**src/rtl/intr_ctrl_nested_if.sv**
```systemverilog
// Bundle of source, mask, fetch-handshake and nesting-status signals for the nested interrupt controller.
// The controller uses the slave modport; sources/fetch control use the master modport.
interface intr_ctrl_nested_if #(
  parameter int P_NUM_HARD   = 8,
  parameter int P_CODE_BITS  = 4,
  parameter int P_DEPTH_BITS = 2
);
  logic [P_NUM_HARD-1:0]   i_h_intr;
  logic                    i_s_intr;
  logic [P_CODE_BITS-1:0]  i_s_intr_code;
  logic                    i_gie;
  logic                    i_mask_we;
  logic [P_NUM_HARD-1:0]   i_mask_wdata;
  logic [P_NUM_HARD-1:0]   o_mask;
  logic [P_NUM_HARD-1:0]   o_pending;
  logic                    o_intr_req;
  logic                    i_intr_ack;
  logic [P_CODE_BITS:0]    o_intr_code;
  logic                    i_intr_finish;
  logic [P_DEPTH_BITS-1:0] o_depth;
  logic                    o_intring;
  logic                    o_nest_overflow;

  modport master (
    output i_h_intr, i_s_intr, i_s_intr_code, i_gie, i_mask_we, i_mask_wdata,
           i_intr_ack, i_intr_finish,
    input  o_mask, o_pending, o_intr_req, o_intr_code, o_depth, o_intring, o_nest_overflow
  );

  modport slave (
    input  i_h_intr, i_s_intr, i_s_intr_code, i_gie, i_mask_we, i_mask_wdata,
           i_intr_ack, i_intr_finish,
    output o_mask, o_pending, o_intr_req, o_intr_code, o_depth, o_intring, o_nest_overflow
  );
endinterface

```
**src/rtl/intr_ctrl_nested.sv**
```systemverilog
// Nested interrupt controller: edge-latched maskable hard lines with fixed priority, one soft channel,
// and a priority stack whose depth selects the shadow bank used by fetch, FIFOs and the register file.
module intr_ctrl_nested #(
  parameter int P_NUM_HARD   = 8,
  parameter int P_CODE_BITS  = 4,
  parameter int P_NEST_DEPTH = 2,
  parameter int P_DEPTH_BITS = 2
) (
  input logic               clk,
  input logic               rst,
  intr_ctrl_nested_if.slave bus
);

  localparam logic [0:0] ST_IDLE = 1'b0;
  localparam logic [0:0] ST_REQ  = 1'b1;
  localparam logic [P_DEPTH_BITS-1:0] DEPTH_MAX = P_DEPTH_BITS'(P_NEST_DEPTH);

  logic [0:0]              state_reg;
  logic [P_NUM_HARD-1:0]   h_prev_reg, pending_reg, mask_reg;
  logic [P_NUM_HARD-1:0]   h_rise, eligible, pending_next;
  logic                    soft_pend_reg;
  logic [P_CODE_BITS-1:0]  soft_code_reg;
  logic [P_DEPTH_BITS-1:0] depth_reg, depth_next, push_slot;
  // Stack entries use the same {soft, index} format as the request code.
  logic [P_CODE_BITS:0]    stack_reg [P_NEST_DEPTH];
  logic [P_CODE_BITS:0]    top_entry;
  logic                    req_reg, intring_reg, ovf_reg;
  logic [P_CODE_BITS:0]    code_reg;
  logic                    hard_found, room, top_allows, soft_cand, hard_cand, overflow;
  logic                    do_ack, do_pop;
  logic [P_CODE_BITS-1:0]  hard_idx;

  assign h_rise   = bus.i_h_intr & ~h_prev_reg;
  assign eligible = pending_reg & mask_reg & {P_NUM_HARD{bus.i_gie}};

  always_comb begin
    hard_found = 1'b0;
    hard_idx   = '0;
    for (int i = P_NUM_HARD - 1; i >= 0; i--) begin
      if (eligible[i]) begin
        hard_found = 1'b1;
        hard_idx   = P_CODE_BITS'(i);
      end
    end
  end

  always_comb begin
    top_entry = '0;
    for (int k = 0; k < P_NEST_DEPTH; k++) begin
      if (P_DEPTH_BITS'(k + 1) == depth_reg) top_entry = stack_reg[k];
    end
  end

  assign room       = (depth_reg < DEPTH_MAX);
  assign top_allows = (depth_reg == '0) ||
                      (!top_entry[P_CODE_BITS] && (top_entry[P_CODE_BITS-1:0] > hard_idx));
  assign soft_cand  = soft_pend_reg && room;
  assign hard_cand  = hard_found && room && top_allows;
  assign overflow   = soft_pend_reg && (depth_reg == DEPTH_MAX);

  assign do_ack     = (state_reg == ST_REQ) && bus.i_intr_ack;
  assign do_pop     = bus.i_intr_finish && (depth_reg != '0);
  // A simultaneous pop frees the top slot, so the push lands there.
  assign push_slot  = depth_reg - P_DEPTH_BITS'(do_pop);
  assign depth_next = depth_reg - P_DEPTH_BITS'(do_pop) + P_DEPTH_BITS'(do_ack);

  // A fresh edge wins over the acknowledge clearing the same bit.
  for (genvar gi = 0; gi < P_NUM_HARD; gi++) begin : g_pend
    assign pending_next[gi] = h_rise[gi] ||
        (pending_reg[gi] &&
         !(do_ack && !code_reg[P_CODE_BITS] && (code_reg[P_CODE_BITS-1:0] == P_CODE_BITS'(gi))));
  end

  always_ff @(posedge clk) begin
    if (rst) begin
      for (int k = 0; k < P_NEST_DEPTH; k++) stack_reg[k] <= '0;
    end else if (do_ack) begin
      for (int k = 0; k < P_NEST_DEPTH; k++) begin
        if (push_slot == P_DEPTH_BITS'(k)) stack_reg[k] <= code_reg;
      end
    end
  end

  always_ff @(posedge clk) begin
    if (rst) begin
      state_reg     <= ST_IDLE;
      h_prev_reg    <= '0;
      pending_reg   <= '0;
      mask_reg      <= '0;
      soft_pend_reg <= 1'b0;
      soft_code_reg <= '0;
      depth_reg     <= '0;
      intring_reg   <= 1'b0;
      ovf_reg       <= 1'b0;
      req_reg       <= 1'b0;
      code_reg      <= '0;
    end else begin
      h_prev_reg  <= bus.i_h_intr;
      pending_reg <= pending_next;
      depth_reg   <= depth_next;
      intring_reg <= (depth_next != '0);
      ovf_reg     <= overflow;
      if (bus.i_mask_we) mask_reg <= bus.i_mask_wdata;
      if (bus.i_s_intr) begin
        soft_pend_reg <= 1'b1;
        soft_code_reg <= bus.i_s_intr_code;
      end else if (overflow || (do_ack && code_reg[P_CODE_BITS])) begin
        soft_pend_reg <= 1'b0;
      end
      case (state_reg)
        ST_IDLE: begin
          if (soft_cand) begin
            code_reg  <= {1'b1, soft_code_reg};
            req_reg   <= 1'b1;
            state_reg <= ST_REQ;
          end else if (hard_cand) begin
            code_reg  <= {1'b0, hard_idx};
            req_reg   <= 1'b1;
            state_reg <= ST_REQ;
          end
        end
        default: begin
          if (bus.i_intr_ack) begin
            req_reg   <= 1'b0;
            state_reg <= ST_IDLE;
          end
        end
      endcase
    end
  end

  assign bus.o_mask          = mask_reg;
  assign bus.o_pending       = pending_reg;
  assign bus.o_intr_req      = req_reg;
  assign bus.o_intr_code     = code_reg;
  assign bus.o_depth         = depth_reg;
  assign bus.o_intring       = intring_reg;
  assign bus.o_nest_overflow = ovf_reg;

endmodule

```
**src/flat_wrapper.sv**
```systemverilog
// flat-port wrapper written by rule: the top's interface ports become plain ports
module intr_ctrl_nested_flat 
#(
  parameter int P_NUM_HARD   = 8,
  parameter int P_CODE_BITS  = 4,
  parameter int P_NEST_DEPTH = 2,
  parameter int P_DEPTH_BITS = 2
)
  (clk, rst, bus_i_h_intr, bus_i_s_intr, bus_i_s_intr_code, bus_i_gie, bus_i_mask_we, bus_i_mask_wdata, bus_i_intr_ack, bus_i_intr_finish, bus_o_mask, bus_o_pending, bus_o_intr_req, bus_o_intr_code, bus_o_depth, bus_o_intring, bus_o_nest_overflow);
  intr_ctrl_nested_if #(.P_NUM_HARD(P_NUM_HARD), .P_CODE_BITS(P_CODE_BITS), .P_DEPTH_BITS(P_DEPTH_BITS)) bus_i ();
  input logic clk;
  input logic rst;
  input wire logic [$bits(bus_i.i_h_intr)-1:0] bus_i_h_intr;
  input wire logic [$bits(bus_i.i_s_intr)-1:0] bus_i_s_intr;
  input wire logic [$bits(bus_i.i_s_intr_code)-1:0] bus_i_s_intr_code;
  input wire logic [$bits(bus_i.i_gie)-1:0] bus_i_gie;
  input wire logic [$bits(bus_i.i_mask_we)-1:0] bus_i_mask_we;
  input wire logic [$bits(bus_i.i_mask_wdata)-1:0] bus_i_mask_wdata;
  input wire logic [$bits(bus_i.i_intr_ack)-1:0] bus_i_intr_ack;
  input wire logic [$bits(bus_i.i_intr_finish)-1:0] bus_i_intr_finish;
  output wire logic [$bits(bus_i.o_mask)-1:0] bus_o_mask;
  output wire logic [$bits(bus_i.o_pending)-1:0] bus_o_pending;
  output wire logic [$bits(bus_i.o_intr_req)-1:0] bus_o_intr_req;
  output wire logic [$bits(bus_i.o_intr_code)-1:0] bus_o_intr_code;
  output wire logic [$bits(bus_i.o_depth)-1:0] bus_o_depth;
  output wire logic [$bits(bus_i.o_intring)-1:0] bus_o_intring;
  output wire logic [$bits(bus_i.o_nest_overflow)-1:0] bus_o_nest_overflow;
  assign bus_i.i_h_intr = bus_i_h_intr;
  assign bus_i.i_s_intr = bus_i_s_intr;
  assign bus_i.i_s_intr_code = bus_i_s_intr_code;
  assign bus_i.i_gie = bus_i_gie;
  assign bus_i.i_mask_we = bus_i_mask_we;
  assign bus_i.i_mask_wdata = bus_i_mask_wdata;
  assign bus_i.i_intr_ack = bus_i_intr_ack;
  assign bus_i.i_intr_finish = bus_i_intr_finish;
  assign bus_o_mask = bus_i.o_mask;
  assign bus_o_pending = bus_i.o_pending;
  assign bus_o_intr_req = bus_i.o_intr_req;
  assign bus_o_intr_code = bus_i.o_intr_code;
  assign bus_o_depth = bus_i.o_depth;
  assign bus_o_intring = bus_i.o_intring;
  assign bus_o_nest_overflow = bus_i.o_nest_overflow;
  intr_ctrl_nested #(.P_NUM_HARD(P_NUM_HARD), .P_CODE_BITS(P_CODE_BITS), .P_NEST_DEPTH(P_NEST_DEPTH), .P_DEPTH_BITS(P_DEPTH_BITS)) u_core (.clk(clk), .rst(rst), .bus(bus_i));
endmodule
```
**config.mk**
```make
export PLATFORM = asap7
export DESIGN_NAME = intr_ctrl_nested_flat
export DESIGN_NICKNAME = d
export VERILOG_FILES = /design/src/rtl/intr_ctrl_nested_if.sv /design/src/rtl/intr_ctrl_nested.sv /design/src/flat_wrapper.sv
export SDC_FILE = /design/constraint.sdc
export NUM_CORES = 1
export LEC_CHECK = 0
export ABC_AREA = 1
export BUFFER_PORTS_ARGS = -buffer_cell BUFx3_ASAP7_75t_R
export CAP_MARGIN = 30
export CORE_MARGIN = 3
export CORE_UTILIZATION = 45
export CORNER = BC
export DETAILED_ROUTE_END_ITERATION = 10
export PLACE_DENSITY = 0.69
export SLEW_MARGIN = 20
export SYNTH_ARGS = -nofsm -noshare
export SYNTH_HDL_FRONTEND = slang
export SYNTH_SLANG_ARGS = --single-unit
```
**constraint.sdc**
```tcl
# times in ps, capacitances in fF
create_clock -name clk -period 270 [get_ports clk]
set_input_delay 13.5 -clock clk [delete_from_list [all_inputs] [get_ports clk]]
set_output_delay 13.5 -clock clk [all_outputs]
set_load 2 [all_outputs]
```
---- Word level (Yosys, flattened, before mapping) ----
Memories as Yosys holds them, arrays and structs flattened.
Index checks and enable logic that the tools add are counted.
storage, ports and cells
  ROM bits ................................ 0
  word-level logic and storage cells ...... 132
  flip-flop bits (word level) ............. 40
  bits in latches ......................... 0
  output and inout port bits .............. 26
  memory bits (writable) .................. 10
  memories kept ........................... 1
  input port bits ......................... 27
cells by class
  reduce and logical (&&, ||, !) cells .... 55
  divide/modulo/power cells ............... 0
  bitwise operators ....................... 7
  $mul .................................... 0
  equality and inequality tests ........... 12
  $lt $le $gt $ge ......................... 2
  $add $sub $neg .......................... 2
  muxes and demuxes ....................... 42
  shift operators ......................... 0
memories
  name              depth  width  rd ports  clocked after memory_dff  wr ports  line                    RTL
  u_core.stack_reg  2      5      2         0                         2         intr_ctrl_nested.sv:25  logic [P_CODE_BITS:0] stack_reg [P_NEST_DEPTH];
operators by type and width
  kind                                                                   count
  5-bit two-way mux                                                      6
  1-bit two-way mux                                                      28
  1-bit logical AND                                                      25
  8-bit AND                                                              3
  3-bit two-way mux                                                      8
  4-bit by 3-bit equality test with 1-bit output, second input constant  4
  1-bit logical NOT                                                      10
  1-bit logical OR                                                       10
  4-bit by 2-bit equality test with 1-bit output, second input constant  2
  8-bit NOT                                                              1
  2-bit nonzero test                                                     4
  4-bit by 1-bit equality test with 1-bit output, second input constant  1
  4-bit by 3-bit greater-than comparator with 1-bit output               1
  2-bit logical NOT                                                      2
  4-bit logical NOT                                                      1
  2-bit AND reduction                                                    2
  3-bit nonzero test                                                     1
  2-bit by 1-bit adder with 2-bit output                                 1
  1-bit by 2-bit equality test with 1-bit output, first input constant   1
  2-bit by 1-bit equality test with 1-bit output, second input constant  1
  2-bit equality test, first input constant                              1
  2-bit equality test, second input constant                             1
  2-bit less-than comparator, second input constant                      1
  2-bit inequality test, second input constant                           1
  other kinds (3)                                                        4

---- Depth between registers and ports, before layout ----
Gate-level depths: netlist of run 1.
  depth in word-level cells ............... 17
  gate-level depth with buffers ........... 14
  depth with buffers taken out ............ 14

---- Worst setup path before layout of run 1 ----
No wires, ideal clock.
  kind .................................... reg-to-reg
  from .................................... register u_core.depth_reg[0], in the netlist u_core.bus.o_depth[0]
  to ...................................... register u_core.code_reg[4], in the netlist u_core.bus.o_intr_code[4]
  setup slack ............................. 41.6 ps
  cell stages (with the launch flop) ...... 13
  required time ........................... 255.1 ps
  library setup time ...................... 14.9 ps
  period minus slack after synthesis ...... 228.4 ps
  buffers on the path ..................... 0
  arrival time ............................ 213.5 ps
  cells stage by stage .................... DFFHQNx1 INVx4 NOR2x1 AO22x1 INVx1 NOR2x1 INVx2 OAI21x1 AOI21x1 OAI21x1 AOI21x1 OAI21x1 AOI21x1
on the way
  cells in the longest elaborated chain, start to end .. 9
  elaborated cells on any way between the ends .. 16
  those cells by class .................... order compare: 2; eq/ne: 2; mux: 3; reduce/logical: 9
RTL lines
  element                                                                                        line                     RTL
  start: declaration                                                                             intr_ctrl_nested.sv:23   logic [P_DEPTH_BITS-1:0] depth_reg, depth_next, push_slot;
  start signal: assignment                                                                       intr_ctrl_nested.sv:100  depth_reg <= depth_next;
  1-bit by 2-bit equality test with 1-bit output                                                 intr_ctrl_nested.sv:50   if (P_DEPTH_BITS'(k + 1) == depth_reg) top_entry = stack_reg[k];
  5-bit two-way mux (2 in series)                                                                intr_ctrl_nested.sv:50
  4-bit by 3-bit greater-than comparator with 1-bit output or 1-bit logical NOT (tied branches)  intr_ctrl_nested.sv:56   (!top_entry[P_CODE_BITS] && (top_entry[P_CODE_BITS-1:0] > hard_idx));
  1-bit logical AND                                                                              intr_ctrl_nested.sv:56
  1-bit logical OR                                                                               intr_ctrl_nested.sv:55   assign top_allows = (depth_reg == '0) ||
  1-bit logical AND                                                                              intr_ctrl_nested.sv:58   assign hard_cand = hard_found && room && top_allows;
  2-bit nonzero test (no line)                                                                   --
  2-bit AND reduction (no line)                                                                  --
  end signal: assignment                                                                         intr_ctrl_nested.sv:113  code_reg <= {1'b1, soft_code_reg};
  end signal: assignment                                                                         intr_ctrl_nested.sv:117  code_reg <= {1'b0, hard_idx};
  end: declaration                                                                               intr_ctrl_nested.sv:28   logic [P_CODE_BITS:0] code_reg;
Several ways; a longest one is shown, not always the timed one.
A chain may end at the register's enable or synchronous reset.

---- Worst setup path in the final report of run 1 ----
  from .................................... register u_core.depth_reg[0], in the netlist u_core.bus.o_depth[0]
  to ...................................... register u_core.code_reg[0], in the netlist u_core.bus.o_intr_code[0]
Same word-level chain as after synthesis.

==> impl_metrics.env, run 1 <==
export IMPL_yosys_warnings=1
export IMPL_status="finished clean"
export IMPL_synth_async_reset_ratio_pct=0
export IMPL_clk_pin_slew_ps=39
export IMPL_setup_tns_ps=0
export IMPL_die_area_um2=225
export IMPL_grt_pass1_vias=2835
export IMPL_pin_count=53
export IMPL_wirelength_um=840
export IMPL_drv_cap=0
export IMPL_start_util_pct=47.0
export IMPL_drive_gt1_share_pct=47.2
export IMPL_overflow=0
export IMPL_synthCells=295
export IMPL_vias=2850
export IMPL_die_x_um=15.0
export IMPL_final_common_cell="BUFx2"
export IMPL_root_buffer="BUFx2"
export IMPL_antenna_left=0
export IMPL_final_nets=437
export IMPL_cts_resized=0
export IMPL_min_path_type="in2reg"
export IMPL_worst_pin_slew_ps=65.7
export IMPL_grt_pass1_wl_um=1340
export IMPL_portBuffers=52
export IMPL_mostFrequentLayoutCells="70 x BUFx2, 54 x INVx1, 53 x BUFx3, 50 x DFFHQNx1, 30 x OA21x2"
export IMPL_cp_top_family="compound AO/OA/AOI/OAI gates"
export IMPL_max_stage_delay_ps=58
export IMPL_antennaDiodeCount=0
export IMPL_synth_nets=322
export IMPL_dp_slack_ps=30.0
export IMPL_timing_fmax_ghz=4.04
export IMPL_grt_max_degree=34
export IMPL_hold_slack_ps=4.09
export IMPL_gp_congestion=0.552
export IMPL_ys_types=27
export IMPL_ys_flop_type="DFFHQNx1"
export IMPL_cts_buffer_depth=2
export IMPL_clock_sinks=50
export IMPL_post_route_period_util_pct=91.7
export IMPL_worstPathCellList="INVx4, NOR2x1, AO22x1, INVx1, NOR2x1, INVx2, OAI21x1, AOI21x1, OAI21x1, AOI21x1, OAI21x1, AOI21x1"
export IMPL_timing_final_ws_setup_ps=22.3
export IMPL_rr_startpoint="u_core.bus.o_depth[0]$_SDFF_PP0_"
export IMPL_clk_latency_ps=45
export IMPL_setup_worst_path_start_class="flop"
export IMPL_h_tree_depth=2
export IMPL_largest_reg_flops=10
export IMPL_max_vdd_ir_drop_uv=3170
export IMPL_critPathKind="reg2reg"
export IMPL_post_route_min_period_ps=248
export IMPL_core_area_um2=77.4
export IMPL_cp_slowest_cell="DFFHQNx1"
export IMPL_cts_setup_buffers=0
export IMPL_leakagePower_nw=29.6
export IMPL_netlist_area_um2=36.4
export IMPL_setup_viol=0
export IMPL_worstPathRequired_ps=303
export IMPL_dieHeight_um=15.0
export IMPL_rows=32
export IMPL_power_density_mw_per_mm2=13100
export IMPL_slew_headroom_pct=79.5
export IMPL_ys_seq_area_share_pct=40.1
export IMPL_routed_via_density=6.00
export IMPL_finalHoldViolations=0
export IMPL_fin_skew_ps=5.24
export IMPL_grt_use_total_pct=4.58
export IMPL_wire_per_inst_um=1.77
export IMPL_avgSynthCellArea_um2=0.123
export IMPL_cts_buffers=5
export IMPL_cp_end_kind="flop"
export IMPL_dpl_hpwl_um=658
export IMPL_area_growth_pct=31.0
export IMPL_drv_slew=0
export IMPL_rsz0062_at_grt="no"
export IMPL_tritoncts="built"
export IMPL_path_max_fanout=7
export IMPL_dr_pass1_iters=3
export IMPL_hp_start="bus_i_s_intr"
export IMPL_cp_num_buf_inv=3
export IMPL_arrival_ps=281
export IMPL_drc=0
export IMPL_ys_ff_latch=50
export IMPL_cp_startpoint="u_core.bus.o_depth[0]$_SDFF_PP0_"
export IMPL_drt_initial_drc_count=51
cells by family (layout without fill, tap and decap cells):
logic type      after synthesis  count (layout)  share of synthesized area [%]
compound gates               89              89                           26.3
simple gates                 78              78                           22.0
buf+inv                      77             193                           11.2
flops                        50              50                           40.1
xor+xnor                      1               1                          0.441
synth_stat cells, types with 3 or more instances:
| cell type | count | area, um^2 |
|---|---|---|
| AO22x1 | 5 | 0.656 |
| AO21x1 | 16 | 1.40 |
| OA21x2 | 30 | 3.06 |
| AOI21x1 | 14 | 1.63 |
| AND3x2 | 3 | 0.306 |
| INVx1 | 54 | 2.36 |
| INVx2 | 12 | 0.700 |
| OR5x1 | 8 | 0.933 |
| NAND2x1 | 13 | 1.14 |
| NAND3x1 | 3 | 0.481 |
| NOR2x1 | 14 | 1.22 |
| BUFx2 | 7 | 0.510 |
| DFFHQNx1 | 50 | 14.6 |
| AO32x1 | 9 | 1.05 |
| AND2x2 | 11 | 0.962 |
| AND3x1 | 14 | 1.22 |
| AND2x4 | 3 | 0.437 |
| OAI21x1 | 14 | 1.63 |
| NAND2x2 | 4 | 0.583 |
per-stage QoR:
| step | instances | util [%] | area (um^2) | total power [mW] |
|---|---|---|---|---|
| after floorplan | 295 | - | 36.4 | 0.427 |
| after CTS | 471 | 61.1 | 47.3 | 0.623 |
| after global routing | 475 | 61.5 | 47.6 | 0.641 |
| after detailed placement | 402 | 54.2 | 41.9 | 0.465 |
| final | 475 | 61.5 | 47.6 | 0.622 |
| after global placement | 402 | 54.2 | 41.9 | 0.465 |
worst paths after layout:
| kind | endpoint | slack [ps] | cells after the start |
|---|---|---|---|
| worst max register to register | u_core.bus.o_intr_code[0]$_SDFFE_PP0P_ | 22 | 12 |
| worst max-delay path | u_core.bus.o_intr_code[0]$_SDFFE_PP0P_ | 22 | 12 |
| worst min register to register | u_core.bus.o_pending[3]$_SDFF_PP0_ | 33 | 1 |
| worst min-delay path | u_core.soft_pend_reg$_SDFFE_PP0P_ | 4 | 4 |
area by class of cell:
type	instances	area, um^2
timing repair buffer	118	9.37
sequential	50	14.6
multi-input combinational	168	17.7
inverter	67	3.15
fill	398	29.8
clock inverter	3	0.569
tap	64	1.87
clock buffer	5	0.365
layer usage:
layer	share of wire [%]	up-vias	track usage (%)	wire (um)
M7	0	-	0	0
M6	0	0	0	0
M5	6.2	0	1.93	52
M4	8.6	45	1.96	72
M3	50	142	9.66	421
M2	35	1465	8.60	293
M1	-	1198	-	-
what timing repair did:
item | CTS | global route
hold buffers | 61 | 4
endpoints found under the hold margin | 39 | 4
endpoints found under the setup margin | 0 | 0
power breakdown:
part           internal, mW  total, mW  switching [mW]  leakage [nW]
Clock                0.0386      0.146           0.107         0.513
Combinational        0.0803      0.163          0.0831          21.0
Sequential            0.299      0.313          0.0139          8.05
Total                 0.418      0.622           0.204          29.6
worst reg2reg max path, stage by stage (launching register included):
cell      delay [ps]
DFFHQNx1          58
INVx4             14
NOR2x1            18
AO22x1            30
INVx1             13
NOR2x1            16
INVx2              9
OAI21x1            9
AOI21x1           11
OAI21x1            9
AOI21x1           26
OAI21x1           15
AOI21x1            9
Power figures use the tool's default switching activity.
==> run 2: changes to the inputs <==
--- a/config.mk
+++ b/config.mk
@@ -8,11 +8,14 @@
 export ABC_AREA = 1
 export BUFFER_PORTS_ARGS = -buffer_cell BUFx3_ASAP7_75t_R
 export CAP_MARGIN = 30
+export CELL_PAD_IN_SITES_DETAIL_PLACEMENT = 1
+export CELL_PAD_IN_SITES_GLOBAL_PLACEMENT = 1
 export CORE_MARGIN = 3
-export CORE_UTILIZATION = 45
+export CORE_UTILIZATION = 43
 export CORNER = BC
 export DETAILED_ROUTE_END_ITERATION = 10
-export PLACE_DENSITY = 0.69
+export GPL_ROUTABILITY_DRIVEN = 0
+export PLACE_DENSITY = 0.82
 export SLEW_MARGIN = 20
 export SYNTH_ARGS = -nofsm -noshare
 export SYNTH_HDL_FRONTEND = slang
==> impl_metrics.env, run 2 (same netlist as run 1, synthesis figures left out) <==
export IMPL_cts_setup_buffers=0
export IMPL_status="finished clean"
export IMPL_critPathKind="reg2reg"
export IMPL_min_path_type="in2reg"
export IMPL_mostFrequentLayoutCells="66 x BUFx2, 54 x INVx1, 53 x BUFx3, 50 x DFFHQNx1, 30 x OA21x2"
export IMPL_internal_power_mw=0.435
export IMPL_die_x_um=15.2
export IMPL_antennaDiodeCount=0
export IMPL_leakagePower_nw=29.5
export IMPL_path_max_fanout=6
export IMPL_die_area_um2=231
export IMPL_hp_start="bus_i_intr_ack"
export IMPL_rsz0062_at_grt="no"
export IMPL_drive_gt1_share_pct=46.7
export IMPL_clk_latency_ps=45
export IMPL_dpl_hpwl_um=721
export IMPL_final_common_cell="BUFx2"
export IMPL_dieHeight_um=15.2
export IMPL_hold_slack_ps=1.63
export IMPL_grt_max_degree=34
export IMPL_arrival_ps=279
export IMPL_overflow=0
export IMPL_dr_pass1_iters=2
export IMPL_worstPathRequired_ps=303
export IMPL_cts_buffers=5
export IMPL_timing_fmax_ghz=4.06
export IMPL_routed_via_density=6.26
export IMPL_power_density_mw_per_mm2=13400
export IMPL_portBuffers=52
export IMPL_worst_pin_slew_ps=72.2
export IMPL_finalHoldViolations=0
export IMPL_antenna_left=0
export IMPL_pin_count=53
export IMPL_slew_headroom_pct=77.4
export IMPL_final_nets=433
export IMPL_post_route_min_period_ps=246
export IMPL_root_buffer="BUFx2"
export IMPL_fin_skew_ps=5.09
export IMPL_drv_cap=0
export IMPL_start_util_pct=44.7
export IMPL_area_growth_pct=29.9
export IMPL_cp_slowest_cell="DFFHQNx1"
export IMPL_rr_startpoint="u_core.bus.o_depth[1]$_SDFF_PP0_"
export IMPL_core_area_um2=81.3
export IMPL_h_tree_depth=2
export IMPL_tritoncts="built"
export IMPL_power_frac_seq_pct=49.4
export IMPL_pwr_share_comb_pct=25.9
export IMPL_cp_end_kind="flop"
export IMPL_largest_reg_flops=10
export IMPL_post_route_period_util_pct=91.2
export IMPL_clock_sinks=50
export IMPL_drt_initial_drc_count=23
export IMPL_switching_share_pct=31.3
export IMPL_wire_per_inst_um=2.05
export IMPL_rows=33
export IMPL_cts_buffer_depth=2
export IMPL_grt_pass1_vias=2935
export IMPL_grt_pass1_wl_um=1490
export IMPL_setup_tns_ps=0
export IMPL_clk_pin_slew_ps=36
export IMPL_setup_worst_path_start_class="flop"
export IMPL_cts_resized=0
export IMPL_drv_slew=0
export IMPL_power_share_clock_pct=24.7
export IMPL_setup_viol=0
export IMPL_p_switching_mw=0.198
export IMPL_cp_startpoint="u_core.bus.o_depth[1]$_SDFF_PP0_"
export IMPL_wirelength_um=972
export IMPL_max_stage_delay_ps=56
export IMPL_worstPathCellList="INVx2, NOR2x1, AO22x1, INVx1, NOR2x1, INVx2, OAI21x1, AOI21x1, OAI21x1, AOI21x1, OAI21x1, AOI21x1"
export IMPL_drc=0
export IMPL_grt_use_total_pct=5.07
export IMPL_max_vdd_ir_drop_uv=3340
export IMPL_vias=2959
export IMPL_cts_hold_buf=55
[run 2: cell types whose count changed in the layout (fill, tap and decap cells not counted), sizes merged]
cell | before | now
BUF | 123 | 120
CKINVDC | 1 | 0
[run 2: path summary, 6_finish.rpt]
| check | endpoint | cells past startpoint | slack [ps] |
|---|---|---|---|
| max | u_core.bus.o_intr_code[1]$_SDFFE_PP0P_ | 12 | 24 |
| min | u_core.bus.o_intr_req$_SDFFE_PP0P_ | 4 | 2 |
| max reg2reg | u_core.bus.o_intr_code[1]$_SDFFE_PP0P_ | 12 | 24 |
| min reg2reg | u_core.bus.o_pending[5]$_SDFF_PP0_ | 1 | 33 |
[run 2: area by class of cell]
type | count | area (um^2)
fill | 637 | 34.1
multi-input combinational | 168 | 17.7
sequential | 50 | 14.6
timing repair buffer | 114 | 9.08
inverter | 67 | 3.15
tap | 66 | 1.92
clock buffer | 6 | 0.598
clock inverter | 2 | 0.190
[run 2: routing by layer]
metal	up-vias	global-route usage (%)	routed length [um]
M1	1190	-	-
M2	1604	9.44	335
M3	122	10.7	497
M4	43	2.25	75
M5	0	2.11	63
M6	0	0	0
M7	-	0	0
[run 2: per-stage QoR]
step / power, mW / setup WS, ps / utilization (%) / instances / instance area, um^2
4_1_cts: 0.633 / 26.0 / 57.6 / 467 / 46.8
3_3_place_gp: 0.465 / 31.8 / 51.7 / 404 / 42.0
2_1_floorplan: 0.427 / 41.6 / - / 295 / 36.4
5_1_grt: 0.651 / 11.0 / 58.1 / 473 / 47.2
3_5_place_dp: 0.467 / 28.8 / 51.7 / 404 / 42.0
6_report: 0.634 / 23.7 / 58.1 / 473 / 47.2
[run 2: power by group through the flow]
stage	Combinational (mW)	Sequential, mW	Clock (mW)
floorplan	0.107	0.320	0
global placement	0.143	0.323	0
detailed placement	0.144	0.323	0
CTS	0.162	0.313	0.157
global route	0.172	0.314	0.165
finish	0.164	0.313	0.157
[run 2: critical path, delay by kind of cell, from the launching register on]
kind / cells / cell delay (ps)
buf+inv: 3 / 42
simple gates: 2 / 32
flops: 1 / 56
compound gates: 7 / 102
